<file path="src/rtl/morse_pkg.sv">
// rtl/morse_pkg.sv - shared state encoding and threshold multipliers for the Morse timing path
package morse_pkg;

    typedef enum logic [1:0] {
        ST_IDLE  = 2'd0,
        ST_MARK  = 2'd1,
        ST_SPACE = 2'd2
    } state_t;

    // Thresholds in dot units; the top scales them by UNIT_TICKS
    localparam int unsigned DASH_MULT     = 2;
    localparam int unsigned CHAR_GAP_MULT = 2;
    localparam int unsigned WORD_GAP_MULT = 5;

endpackage

</file>
<file path="src/rtl/morse_key_sync.sv">
// rtl/morse_key_sync.sv - two-flop synchronizer for the asynchronous key level
module morse_key_sync (
    input  logic i_clk,
    input  logic i_reset,
    input  logic i_d,
    output logic o_q
);

    logic r_meta;
    logic r_sync;

    always_ff @(posedge i_clk) begin
        if (i_reset) begin
            r_meta <= 1'b0;
            r_sync <= 1'b0;
        end else begin
            r_meta <= i_d;
            r_sync <= r_meta;
        end
    end

    assign o_q = r_sync;

endmodule

</file>
<file path="src/rtl/morse_timing_ctrl.sv">
// rtl/morse_timing_ctrl.sv - Morse mark/space timer, dot/dash classifier and gap flags; MORSE_GLITCH_FILTER_EN drops short marks
module morse_timing_ctrl
    import morse_pkg::*;
#(
    parameter int unsigned UNIT_TICKS   = 600000,
    parameter int unsigned GLITCH_TICKS = 50000,
    parameter int unsigned CNT_W        = 24
) (
    input  logic clk_100Mhz,
    input  logic reset,
    input  logic clk_10Mhz,
    input  logic key_in,
    output logic sym_valid,
    output logic sym_dash,
    output logic char_end,
    output logic word_end,
    output logic active
);

    localparam logic [CNT_W-1:0] DASH_TICKS     = CNT_W'(DASH_MULT * UNIT_TICKS);
    localparam logic [CNT_W-1:0] CHAR_GAP_TICKS = CNT_W'(CHAR_GAP_MULT * UNIT_TICKS);
    localparam logic [CNT_W-1:0] WORD_GAP_TICKS = CNT_W'(WORD_GAP_MULT * UNIT_TICKS);
    localparam logic [CNT_W-1:0] GLITCH_CNT     = CNT_W'(GLITCH_TICKS);
`ifdef MORSE_GLITCH_FILTER_EN
    localparam logic GLITCH_EN = 1'b1;
`else
    localparam logic GLITCH_EN = 1'b0;
`endif

    logic             w_key_s;
    state_t           r_state;
    state_t           w_state_n;
    logic [CNT_W-1:0] r_cnt;
    logic [CNT_W-1:0] w_cnt_inc;
    logic             w_glitch;
    logic             r_word_sym;
    logic             w_sym_valid_n;
    logic             w_sym_dash_n;
    logic             w_char_n;
    logic             w_word_n;
    logic             r_sym_valid;
    logic             r_sym_dash;
    logic             r_char_end;
    logic             r_word_end;
    logic             r_active;

    morse_key_sync u_key_sync (
        .i_clk   (clk_100Mhz),
        .i_reset (reset),
        .i_d     (key_in),
        .o_q     (w_key_s)
    );

    assign w_cnt_inc = (r_cnt == '1) ? r_cnt : r_cnt + 1'b1;
    assign w_glitch  = GLITCH_EN && (r_cnt < GLITCH_CNT);

    always_comb begin
        w_state_n     = r_state;
        w_sym_valid_n = 1'b0;
        w_sym_dash_n  = r_sym_dash;
        w_char_n      = 1'b0;
        w_word_n      = 1'b0;
        case (r_state)
            ST_IDLE: begin
                if (w_key_s) w_state_n = ST_MARK;
            end
            ST_MARK: begin
                if (!w_key_s) begin
                    if (w_glitch) begin
                        w_state_n = r_word_sym ? ST_SPACE : ST_IDLE;
                    end else begin
                        w_sym_valid_n = 1'b1;
                        w_sym_dash_n  = (r_cnt >= DASH_TICKS) || (r_cnt == '1);
                        w_state_n     = ST_SPACE;
                    end
                end
            end
            ST_SPACE: begin
                // A new press outranks a gap threshold landing on the same cycle
                if (w_key_s) begin
                    w_state_n = ST_MARK;
                end else if (clk_10Mhz && w_cnt_inc == CHAR_GAP_TICKS) begin
                    w_char_n = 1'b1;
                end else if (clk_10Mhz && w_cnt_inc == WORD_GAP_TICKS) begin
                    w_word_n  = 1'b1;
                    w_state_n = ST_IDLE;
                end
            end
            default: w_state_n = ST_IDLE;
        endcase
    end

    always_ff @(posedge clk_100Mhz) begin
        if (reset) begin
            r_state     <= ST_IDLE;
            r_cnt       <= '0;
            r_word_sym  <= 1'b0;
            r_sym_valid <= 1'b0;
            r_sym_dash  <= 1'b0;
            r_char_end  <= 1'b0;
            r_word_end  <= 1'b0;
            r_active    <= 1'b0;
        end else begin
            r_state     <= w_state_n;
            r_sym_valid <= w_sym_valid_n;
            r_sym_dash  <= w_sym_dash_n;
            r_char_end  <= w_char_n;
            r_word_end  <= w_word_n;
            r_active    <= (w_state_n != ST_IDLE);
            if (w_state_n != r_state || r_state == ST_IDLE) begin
                r_cnt <= '0;
            end else if (clk_10Mhz) begin
                r_cnt <= w_cnt_inc;
            end
            // Remembers whether the current word already produced a symbol
            if (w_state_n == ST_IDLE) begin
                r_word_sym <= 1'b0;
            end else if (w_sym_valid_n) begin
                r_word_sym <= 1'b1;
            end
        end
    end

    assign sym_valid = r_sym_valid;
    assign sym_dash  = r_sym_dash;
    assign char_end  = r_char_end;
    assign word_end  = r_word_end;
    assign active    = r_active;

endmodule

</file>
<file path="config.mk">
export PLATFORM = ihp-sg13g2
export DESIGN_NAME = morse_timing_ctrl
export DESIGN_NICKNAME = d
export VERILOG_FILES = /design/src/rtl/morse_pkg.sv /design/src/rtl/morse_key_sync.sv /design/src/rtl/morse_timing_ctrl.sv
export SDC_FILE = /design/constraint.sdc
export NUM_CORES = 1
export LEC_CHECK = 0
export ABC_AREA = 1
export BUFFER_PORTS_ARGS = -buffer_cell sg13g2_buf_2
export CORE_MARGIN = 20
export CORE_UTILIZATION = 65
export CTS_BUF_LIST = sg13g2_buf_8
export CTS_CLUSTER_SIZE = 7
export DETAILED_ROUTE_END_ITERATION = 8
export GPL_ROUTABILITY_DRIVEN = 1
export PLACE_DENSITY = 0.86
export SETUP_SLACK_MARGIN = 0.2
export SLEW_MARGIN = 20
export SYNTH_ARGS = -nofsm -noshare
export SYNTH_HDL_FRONTEND = slang
export SYNTH_SLANG_ARGS = --single-unit
</file>
<file path="constraint.sdc">
create_clock -name clk_100Mhz -period 3.3 [get_ports clk_100Mhz]
set_clock_uncertainty 0.1 [all_clocks]
set_input_delay 0.165 -clock clk_100Mhz [delete_from_list [all_inputs] [get_ports clk_100Mhz]]
set_output_delay 0.165 -clock clk_100Mhz [all_outputs]
set_load 0.005 [all_outputs]
</file>
==> results of run 1 <==
[per-layer routing]
| metal | routed length [µm] | up-vias | GRT usage, % |
|---|---|---|---|
| Metal5 | 0 | - | 0 |
| Metal3 | 2507 | 44 | 9.948 |
| Metal2 | 3477 | 777 | 18.77 |
| Metal4 | 222 | 0 | 0 |
| Metal1 | - | 944 | - |
[how the worst max path moves through the flow]
| stage | start | to | cells past startpoint |
|---|---|---|---|
| CTS | r_cnt[0]$_SDFFE_PP0P_ | r_cnt[7]$_SDFFE_PP0P_ | 15 |
| detailed placement | r_cnt[8]$_SDFFE_PP0P_ | r_cnt[6]$_SDFFE_PP0P_ | 15 |
| floorplan | r_cnt[8]$_SDFFE_PP0P_ | r_cnt[10]$_SDFFE_PP0P_ | 16 |
| global route | r_cnt[0]$_SDFFE_PP0P_ | r_cnt[0]$_SDFFE_PP0P_ | 15 |
| finish | r_cnt[8]$_SDFFE_PP0P_ | r_cnt[7]$_SDFFE_PP0P_ | 15 |
| global placement | r_cnt[8]$_SDFFE_PP0P_ | r_cnt[0]$_SDFFE_PP0P_ | 15 |
[layout by cell type (no fill, tap or decap), types with 11 or more instances in the layout]
cell	synthesis	final
nand2_2	15	15
inv_1	32	39
nand2_1	39	39
nand3_1	19	19
a21oi_1	21	21
nor2_1	22	22
a21oi_2	18	18
tiehi	1	33
o21ai_1	11	11
dfrbpq_1	33	33
[layout make-up]
cell class / instances / area share [%]
multi-input cells: 184 / 42.21
inverters: 34 / 4.561
flip-flops and latches: 33 / 38.34
clock buffers: 9 / 5.034
repair buffers: 17 / 3.270
tie cells: 33 / 5.680
clock inverters: 7 / 0.9036
[worst register-to-register path, delay by kind of cell, from the launching register on]
family	cells	stage delay, ns
AO/OA/AOI/OAI	1	0.11
buffers and inverters	2	0.44
AND/OR/NAND/NOR	12	1.34
flip-flops	1	0.24
[kinds of logic after synthesis]
family	after synthesis	synth area share (%)
other	1	0.1961
DFF	33	43.68
buffers and inverters	43	8.039
xor gates and xnor gates	8	3.137
AOI/OAI and AO/OA	52	15.64
and+or+nand+nor	124	29.31
[power groups by stage]
| stage | combinational [mW] | sequential [mW] | clock [mW] |
|---|---|---|---|
| 3_3_place_gp | 0.0205 | 0.552 | 0 |
| 5_1_grt | 0.0254 | 0.547 | 0.344 |
| 4_1_cts | 0.0214 | 0.548 | 0.325 |
| 6_report | 0.0224 | 0.548 | 0.321 |
| 3_5_place_dp | 0.0212 | 0.552 | 0 |
| 2_1_floorplan | 0.0153 | 0.552 | 0 |
[per-stage QoR]
stage / setup WS (ns) / std cells / power [mW] / cell area, µm² / hold WS, ns
3_3_place_gp: 1.088 / 301 / 0.5725 / 3966 / 0.1493
5_1_grt: 0.7197 / 317 / 0.9171 / 4217 / 0.04734
3_5_place_dp: 0.9750 / 301 / 0.5733 / 3966 / 0.1636
6_report: 0.9555 / 317 / 0.8912 / 4217 / 0.05905
4_1_cts: 0.9700 / 317 / 0.8942 / 4217 / 0.05033
2_1_floorplan: 1.696 / 293 / 0.5671 / 3934 / 0.1178
==> flow_metrics.tcl, run 1 <==
set metrics [dict create \
    worst_pin_slew_ns 0.3651 \
    fanout_violations 0 \
    holdBufCountCts 0 \
    p_per_area_nw_per_um2 211.3 \
    critPathSlowestCell "nand3_1" \
    r2r_cells 15 \
    place.gp.congestion 0.4747 \
    cts_max_path_buffers 2 \
    crit_chain "nand2_2, nor2_2, nand2_2, nor2_2, nand3_1, nor2_2, nand3_1, nand2_2, nand2_2, nor2_2, nand2_2, nand2_2, buf_1, buf_1, a21oi_2" \
    setup_tns_ns 0 \
    grt_max_degree 9 \
    synth_seq_area_share_pct 43.68 \
    r2r_setup_slack_ns 0.96 \
    clockPowerShare_pct 36.0 \
    finalHoldViolCount 0 \
    status "finished, final reports clean" \
    multi_input_area_um2 1780 \
    htreeDepth 3 \
    cp-start-kind "flip-flop" \
    sw_frac_of_total_pct 14.92 \
    area_growth_pct 13.92 \
    grt_pass1_wl_mm 10.33 \
    ant_nets 0 \
    synth-seq-cells 33 \
    core_um2 5378 \
    final_core_utilization_pct 78.41 \
    fill_cells 236 \
    post_cts.repair.setup_buffers 0 \
    crit_path_max_fanout 8 \
    netlist_area_um2 3701 \
    synth.distinct_cells 28 \
    wl_per_cell_um 19.58 \
    p_int_mw 0.7581 \
    path_delay_family "simple AND/OR/NAND/NOR gates" \
    regMostFlops "r_cnt" \
    peakVddDrop_mv 2.971 \
    worst-path-buf-inv 2 \
    cp_data_required_time_ns 3.24 \
    synthCells 261 \
    cts_tree "built" \
    die_width_um 115.5 \
    min_path_type "input pin to flip-flop" \
    pin_count 9 \
    rsz0062_at_grt "no" \
    cts.repair.resized 0 \
    synth_top_area_share_pct 43.68 \
    hpwlAfterDp_mm 4.795 \
    power.switching_mw 0.1330 \
    synthFlopType "dfrbpq_1" \
    die-area_um2 13330 \
    min_to "u_key_sync.r_meta$_SDFF_PP0_" \
    min_period_ns 2.345 \
    clk_latency_ns 0.17 \
    top_regs "r_cnt x24, r_state x2" \
    syn_avg_cell_area_um2 14.18 \
    drive_above_1_share_pct 19.87 \
    synth_common_cells "nand2_1 (39), dfrbpq_1 (33), inv_1 (32), nor2_1 (22), a21oi_1 (21)" \
    critPathKind "flip-flop to flip-flop" \
    cts_buffers 9 \
    arrival_ns 2.28 \
    antenna_found_initial 0 \
    synth.largest_area_cell "dfrbpq_1" \
    grt_util_all_layers_pct 6.890 \
    seqCellArea_um2 1617 \
    vias 1765 \
    largest_reg_flops 24 \
    worstHoldStart "key_in" \
    cts-root-buf "buf_8" \
    synth_area_leaders "dfrbpq_1 (44%), nand2_1 (7.6%), a21oi_2 (7.1%)" \
    critPathMaxStageDelay_ns 0.34 \
    drt_iter0_markers 130 \
    seq_power_share_pct 61.5 \
    totalWireLength_mm 6.207 \
    drc 0 \
    r2r_end "r_cnt[7]$_SDFFE_PP0P_" \
    p_leak_nw 95.87 \
    pwr-share-comb_pct 2.5 \
    relSlewSlack_pct 85.44 \
    final_nets 316 \
    worst_setup_path_end_kind "flip-flop" \
    max_freq_mhz 426.5 \
    cap_violations 0 \
    cts.clk_slew.worst_paths_ns 0.03 \
    setup_viol 0 \
    die_h_um 115.5 \
    tap_cells 0 \
    ys_warn_count 1 \
    viasPerCell 5.568 \
    worst_r2r_startpoint "r_cnt[8]$_SDFFE_PP0P_" \
    first_pass_iters 4 \
    grt-ovfl-total 0 \
    cts_num_sinks 33 \
    grt_pass1_vias 1715 \
    report.final.slew_viol_count 0 \
    antennaDiodeCount 0 \
    start_util_pct 68.83 \
    hold_path_depth 2 \
    num_rows 19 \
    finalCritPeriodShare_pct 71.05 \
    crit_top_cell "nand2_2" \
    io_buffers 8 \
    synth_most_common_cell "nand2_1" \
]
No activity file was read; power rests on OpenSTA's default activity.
==> inputs of run 2 (changes only) <==
--- a/config.mk
+++ b/config.mk
@@ -8,12 +8,12 @@
 export ABC_AREA = 1
 export BUFFER_PORTS_ARGS = -buffer_cell sg13g2_buf_2
 export CORE_MARGIN = 20
-export CORE_UTILIZATION = 65
+export CORE_UTILIZATION = 57
 export CTS_BUF_LIST = sg13g2_buf_8
 export CTS_CLUSTER_SIZE = 7
 export DETAILED_ROUTE_END_ITERATION = 8
 export GPL_ROUTABILITY_DRIVEN = 1
-export PLACE_DENSITY = 0.86
+export PLACE_DENSITY = 0.8
 export SETUP_SLACK_MARGIN = 0.2
 export SLEW_MARGIN = 20
 export SYNTH_ARGS = -nofsm -noshare
==> constraint.sdc (replaced) <==
create_clock -name clk_100Mhz -period 2.1 [get_ports clk_100Mhz]
set_clock_uncertainty 0.1 [all_clocks]
set_input_delay 0.105 -clock clk_100Mhz [delete_from_list [all_inputs] [get_ports clk_100Mhz]]
set_output_delay 0.105 -clock clk_100Mhz [all_outputs]
set_load 0.005 [all_outputs]
==> run 2 against run 1 <==
Net effect:
- sequential share of layout area down 2.1 points
- routed wire length is 2.2% higher
- maximum frequency increased by 34%
- total power increased by 58%
- non-clock buffer count increased by 19
- worst setup slack worse by 0.61 ns
- combinational power up 83%
- core utilization down 4.2 points
- design area is 6.6% higher
- register-to-register slack got worse by 0.61 ns
- clock power rose by 56%
- global-route usage shrank 0.39 points
- critical path type unchanged
- highest routed layer unchanged
==> flow_metrics.tcl, run 2 (synthesized netlist as in run 1, its figures left out) <==
set metrics [dict create \
    totalWireLength_mm 6.344 \
    min_path_type "input pin to flip-flop" \
    r2r_setup_slack_ns 0.35 \
    hold_slack_ns 0.1146 \
    min_period_ns 1.751 \
    num_rows 20 \
    fill_cells 279 \
    core_um2 6060 \
    peakVddDrop_mv 2.538 \
    top_regs "r_cnt x24, r_state x2" \
    worst_pin_slew_ns 0.5231 \
    die_width_um 120.6 \
    htreeDepth 3 \
    die_h_um 120.6 \
    cts.clk_slew.worst_paths_ns 0.03 \
    antennaDiodeCount 0 \
    power.switching_mw 0.2069 \
    grt_pass1_wl_mm 10.34 \
    drc 0 \
    cts_tree "built" \
    layout_commonest_cell "inv_1" \
    crit_path_max_fanout 8 \
    highest_layer "Metal4" \
    power_mw 1.404 \
    fin_cells 336 \
    critPathMaxStageDelay_ns 0.19 \
    p_leak_nw 122.1 \
    finalHoldViolCount 0 \
    arrival_ns 1.68 \
    viasPerCell 5.491 \
    relSlewSlack_pct 79.14 \
    cts_max_path_buffers 2 \
    io_buffers 8 \
    drive_above_1_share_pct 24.40 \
    grt_max_degree 9 \
    grt_pass1_vias 1760 \
    hpwlAfterDp_mm 4.629 \
    cp-start-kind "flip-flop" \
    cts_buffers 9 \
    pwr-share-comb_pct 2.9 \
    wl_per_cell_um 18.88 \
    drt_iter0_markers 99 \
    dpl-instance-area_um2 3988 \
    r2r_cells 17 \
    clockPowerShare_pct 35.7 \
    first_pass_iters 4 \
    critPathSlowestCell "dfrbpq_2" \
    cts-root-buf "buf_8" \
    report.final.slew_viol_count 0 \
    grt-ovfl-total 0 \
    hold_path_depth 4 \
    clk_latency_ns 0.17 \
    area_growth_pct 21.47 \
    start_util_pct 61.08 \
    cp_data_required_time_ns 2.03 \
    p_int_mw 1.197 \
    route.metal4.wl_um 299 \
    regMostFlops "r_cnt" \
    setup_tns_ns 0 \
    max_freq_mhz 571.1 \
    ant_nets 0 \
    largest_reg_flops 24 \
    place_ws_ns 0.1277 \
    tap_cells 0 \
    path_depth 17 \
    design_area_um2 4496 \
    worst_slack_ns 0.3489 \
    crit_top_cell "nand2_2" \
    p_per_area_nw_per_um2 312.3 \
    finalCritPeriodShare_pct 83.39 \
    crit_chain "nand2_2, nor2_2, nand2_2, nor2_2, nand3_1, nor2_2, nand3_1, buf_4, nand2_2, nor2_2, nand2_2, nor2_2, nand2_2, nand2_2, buf_8, buf_8, a21oi_2" \
    antenna_found_initial 0 \
    dp.cells 303 \
    pin_count 9 \
    status "finished, final reports clean" \
    setup_viol 0 \
    rsz0062_at_grt "no" \
    final_cell_mix "inv_1 (38), nand2_1 (37), tiehi (33)" \
    cts_num_sinks 33 \
    worst_setup_path_end_kind "flip-flop" \
    sw_frac_of_total_pct 14.73 \
    multi_input_area_um2 1805 \
    die-area_um2 14540 \
    worst-path-buf-inv 3 \
    grt_util_all_layers_pct 6.501 \
    vias 1845 \
    cap_violations 0 \
    seq_power_share_pct 61.3 \
    fanout_violations 0 \
    path_delay_family "simple AND/OR/NAND/NOR gates" \
    critPathKind "flip-flop to flip-flop" \
    final_nets 335 \
    wl_metal2_mm 3.422 \
    wl_metal3_mm 2.622 \
    seqCellArea_um2 1628 \
    place.gp.congestion 0.4762 \
    final_core_utilization_pct 74.19 \
]
run 2: cell types whose count changed in the layout (fill, tap and decap cells not counted), sizes merged:
cell	before	now
buf	26	42
dlygate4sd3	0	3
run 2: final cells by class:
cell class | count | area share, %
Tie cell | 33 | 5.327
Inverter | 34 | 4.318
Sequential cell | 33 | 36.20
Clock inverter | 7 | 0.8475
Clock buffer | 9 | 4.722
Multi-Input combinational cell | 184 | 40.15
Timing Repair Buffer | 36 | 8.434
run 2: layer usage:
metal | GRT usage, % | up-vias
Metal1 | - | 985
Metal2 | 17.95 | 814
Metal3 | 8.815 | 46
Metal4 | 0.4645 | 0
Metal5 | 0 | -
run 2: tightest hold or removal path, stage by stage:
cell and delay [ns]:
buf_2 0.09, nor2_1 0.05, a21oi_1 0.07, a21oi_2 0.03
run 2: repair_timing:
action | CTS | global route
hold buffers | 3 | 0
setup endpoints to repair | 19 | 22
gates resized for setup | 3 | 17
gates cloned | 0 | 0
pin swaps | 0 | 12
setup buffers | 1 | 13
hold endpoints to repair | 3 | 0
run 2: final timing paths:
check,from,endpoint
max reg2reg,r_cnt[5]$_SDFFE_PP0P_,r_cnt[8]$_SDFFE_PP0P_
min reg2reg,u_key_sync.r_meta$_SDFF_PP0_,u_key_sync.o_q$_SDFF_PP0_
min,clk_10Mhz,r_cnt[13]$_SDFFE_PP0P_
max,r_cnt[5]$_SDFFE_PP0P_,r_cnt[8]$_SDFFE_PP0P_
run 2: power groups by stage:
stage               Combinational [mW]  Clock [mW]  Sequential, mW
floorplan                       0.0241           0           0.867
global placement                0.0330           0           0.867
detailed placement              0.0331           0           0.868
CTS                             0.0371       0.509           0.861
global route                    0.0458       0.535           0.861
finish                          0.0411       0.502           0.861
==> inputs of run 3 (changes only) <==
--- a/config.mk
+++ b/config.mk
@@ -5,15 +5,15 @@
 export SDC_FILE = /design/constraint.sdc
 export NUM_CORES = 1
 export LEC_CHECK = 0
-export ABC_AREA = 1
+export ABC_AREA = 0
 export BUFFER_PORTS_ARGS = -buffer_cell sg13g2_buf_2
 export CORE_MARGIN = 20
-export CORE_UTILIZATION = 57
+export CORE_UTILIZATION = 56
 export CTS_BUF_LIST = sg13g2_buf_8
 export CTS_CLUSTER_SIZE = 7
 export DETAILED_ROUTE_END_ITERATION = 8
 export GPL_ROUTABILITY_DRIVEN = 1
-export PLACE_DENSITY = 0.8
+export PLACE_DENSITY = 0.79
 export SETUP_SLACK_MARGIN = 0.2
 export SLEW_MARGIN = 20
 export SYNTH_ARGS = -nofsm -noshare
==> constraint.sdc (replaced) <==
create_clock -name clk_100Mhz -period 1.6 [get_ports clk_100Mhz]
set_clock_uncertainty 0.1 [all_clocks]
set_input_delay 0.08 -clock clk_100Mhz [delete_from_list [all_inputs] [get_ports clk_100Mhz]]
set_output_delay 0.08 -clock clk_100Mhz [all_outputs]
set_load 0.005 [all_outputs]
==> run 3 against run 2 <==
Net effect:
- total power up 30%
- global-route usage up 0.46 points
- register-to-register slack worse by 0.35 ns
- maximum frequency grew 9.3%
- area after synthesis is 6.5% lower
- critical endpoint is now r_cnt[7]$_SDFFE_PP0P_
- final cell count is 2.4% lower
- die area shrank 3.3%
- synthesized cell count shrank 15%
- worst setup slack got worse by 0.35 ns
- worst hold slack worse by 0.071 ns
- the flow now finishes with violations (setup timing)
==> flow_metrics.tcl, run 3 <==
set metrics [dict create \
    max_freq_mhz 624.4 \
    grt_util_all_layers_pct 6.956 \
    cp_data_required_time_ns 1.53 \
    worst_slack_ns -0.001578 \
    crit_path_max_fanout 7 \
    cts_max_path_buffers 2 \
    synth_seq_area_share_pct 46.72 \
    cap_violations 0 \
    design_area_um2 4654 \
    netlist_area_um2 3460 \
    grt-ovfl-total 0 \
    largest_reg_flops 24 \
    cp-start-kind "flip-flop" \
    route.metal4.wl_um 470 \
    crit_chain "nand4_1, buf_1, nor4_2, mux2_2, nor4_2, nand2b_2, a221oi_1" \
    cts.clk_slew.worst_paths_ns 0.03 \
    arrival_ns 1.54 \
    synth_common_cells "dfrbpq_1 (33), nor2_1 (26), nor3_1 (23), a21oi_1 (19), nand2_1 (15)" \
    pin_count 9 \
    fill_cells 253 \
    report.final.slew_viol_count 0 \
    drt_iter0_markers 139 \
    first_pass_iters 4 \
    dpl-instance-area_um2 3899 \
    synth.distinct_cells 33 \
    drive_above_1_share_pct 20.73 \
    viasPerCell 5.960 \
    p_per_area_nw_per_um2 392.4 \
    io_buffers 8 \
    num_rows 20 \
    die_width_um 118.6 \
    finalHoldViolCount 0 \
    critPathSlowestCell "mux2_2" \
    synthFlopType "dfrbpq_1" \
    grt_max_degree 9 \
    cts_buffers 9 \
    dp.cells 279 \
    synthCells 222 \
    place_ws_ns -0.01163 \
    die_h_um 118.6 \
    cts_num_sinks 33 \
    synth_top_area_share_pct 46.72 \
    worst_pin_slew_ns 0.2204 \
    area_growth_pct 34.50 \
    wl_per_cell_um 21.42 \
    peakVddDrop_mv 3.304 \
    vias 1955 \
    hpwlAfterDp_mm 4.655 \
    ant_nets 0 \
    finalCritPeriodShare_pct 100.1 \
    min_path_type "input pin to flip-flop" \
    highest_layer "Metal4" \
    antenna_found_initial 0 \
    synth_most_common_cell "dfrbpq_1" \
    synth-seq-cells 33 \
    final_nets 327 \
    syn_avg_cell_area_um2 15.59 \
    drc 0 \
    layout_commonest_cell "buf_1" \
    totalWireLength_mm 7.025 \
    fanout_violations 0 \
    status "finished with violations" \
    violations "setup timing" \
    min_period_ns 1.602 \
    grt_pass1_wl_mm 10.76 \
    place.gp.congestion 0.4629 \
    grt_pass1_vias 1785 \
    crit_top_cell "nor4_2" \
    cts-root-buf "buf_8" \
    wl_metal2_mm 3.743 \
    wl_metal3_mm 2.811 \
    cts_tree "built" \
    ys_warn_count 1 \
    start_util_pct 58.50 \
    synth_area_leaders "dfrbpq_1 (47%), nor3_1 (6.0%), nor2_1 (5.5%)" \
    tap_cells 0 \
    setup_viol 2 \
    regMostFlops "r_cnt" \
    relSlewSlack_pct 91.21 \
    rsz0062_at_grt "yes" \
    p_leak_nw 104.4 \
    die-area_um2 14070 \
    worst_setup_path_end_kind "flip-flop" \
    core_um2 5915 \
    fin_cells 328 \
    htreeDepth 3 \
    clk_latency_ns 0.17 \
    top_regs "r_cnt x24, r_state x2" \
    critPathKind "flip-flop to flip-flop" \
    antennaDiodeCount 0 \
    final_cell_mix "buf_1 (47), tiehi (33), nor2_1 (25), dfrbpq_1 (25), inv_1 (18)" \
    synth.largest_area_cell "dfrbpq_1" \
    critPathMaxStageDelay_ns 0.23 \
]
==> run 3: routing by layer <==
layer,vias to the layer above,global-route usage (%)
Metal1,1002,-
Metal2,859,19.18
Metal4,0,0
Metal5,-,0
Metal3,94,9.893
==> run 3: per-stage QoR <==
step | utilization [%] | total power [mW] | hold WS (ns) | setup TNS [ns]
floorplan | - | 1.154 | 0.03278 | 0
global placement | 65.92 | 1.162 | 0.1331 | 0
detailed placement | 65.92 | 1.163 | 0.1372 | -0.02306
CTS | 74.60 | 1.836 | 0.03564 | 0
global route | 78.68 | 1.878 | 0.05729 | -0.8630
finish | 78.68 | 1.826 | 0.04392 | -0.002746
==> run 3: worst paths after layout <==
path / startpoint / endpoint / slack, ns / cells after the start
hold reg to reg: u_key_sync.r_meta$_SDFF_PP0_ / u_key_sync.o_q$_SDFF_PP0_ / 0.17 / 1
setup / recovery: r_cnt[4]$_SDFFE_PP0P_ / r_cnt[7]$_SDFFE_PP0P_ / -0.002 / 7
hold / removal: reset / r_state[0]$_SDFF_PP0_ / 0.04 / 3
setup reg to reg: r_cnt[4]$_SDFFE_PP0P_ / r_cnt[7]$_SDFFE_PP0P_ / -0.002 / 7
==> run 3: repair_timing <==
item | 4_1_cts | 5_1_grt
hold buffers | 2 | 0
pin swaps | 20 | 20
cloned | 0 | 0
hold endpoints to repair | 3 | 0
setup buffers | 21 | 10
resized for setup | 16 | 24
endpoints found under the setup margin | 26 | 27
==> run 3: kinds of logic after synthesis <==
family	count (synthesis)	share of synthesized area, %
simple gates	132	37.13
flops	33	46.72
compound gates	32	9.490
buf+inv	19	3.985
mux	3	1.626
xor+xnor	2	0.8390
other cells	1	0.2098
==> run 3: critical path: cells and delay by family, from the launching register on <==
family | cells | cell delay [ns]
simple gates | 4 | 0.72
mux | 1 | 0.23
flops | 1 | 0.20
buf+inv | 1 | 0.12
compound gates | 1 | 0.11
==> run 3: power breakdown <==
| group | switching [mW] | internal, mW | total [mW] |
|---|---|---|---|
| clock | 0.241 | 0.425 | 0.666 |
| sequential | 0.00209 | 1.13 | 1.13 |
| combinational | 0.0205 | 0.0116 | 0.0321 |
| total | 0.263 | 1.56 | 1.83 |
==> run 3: area by class of cell <==
cell class                      instances  area (µm²)  share of cell area (%)
Multi-Input combinational cell        169        1858                   39.92
Sequential cell                        33        1631                   35.05
Timing Repair Buffer                   66       615.1                   13.22
Tie cell                               33       239.5                   5.146
Clock buffer                            9       212.3                   4.561
Inverter                               11       59.88                   1.287
Clock inverter                          7       38.10                  0.8187
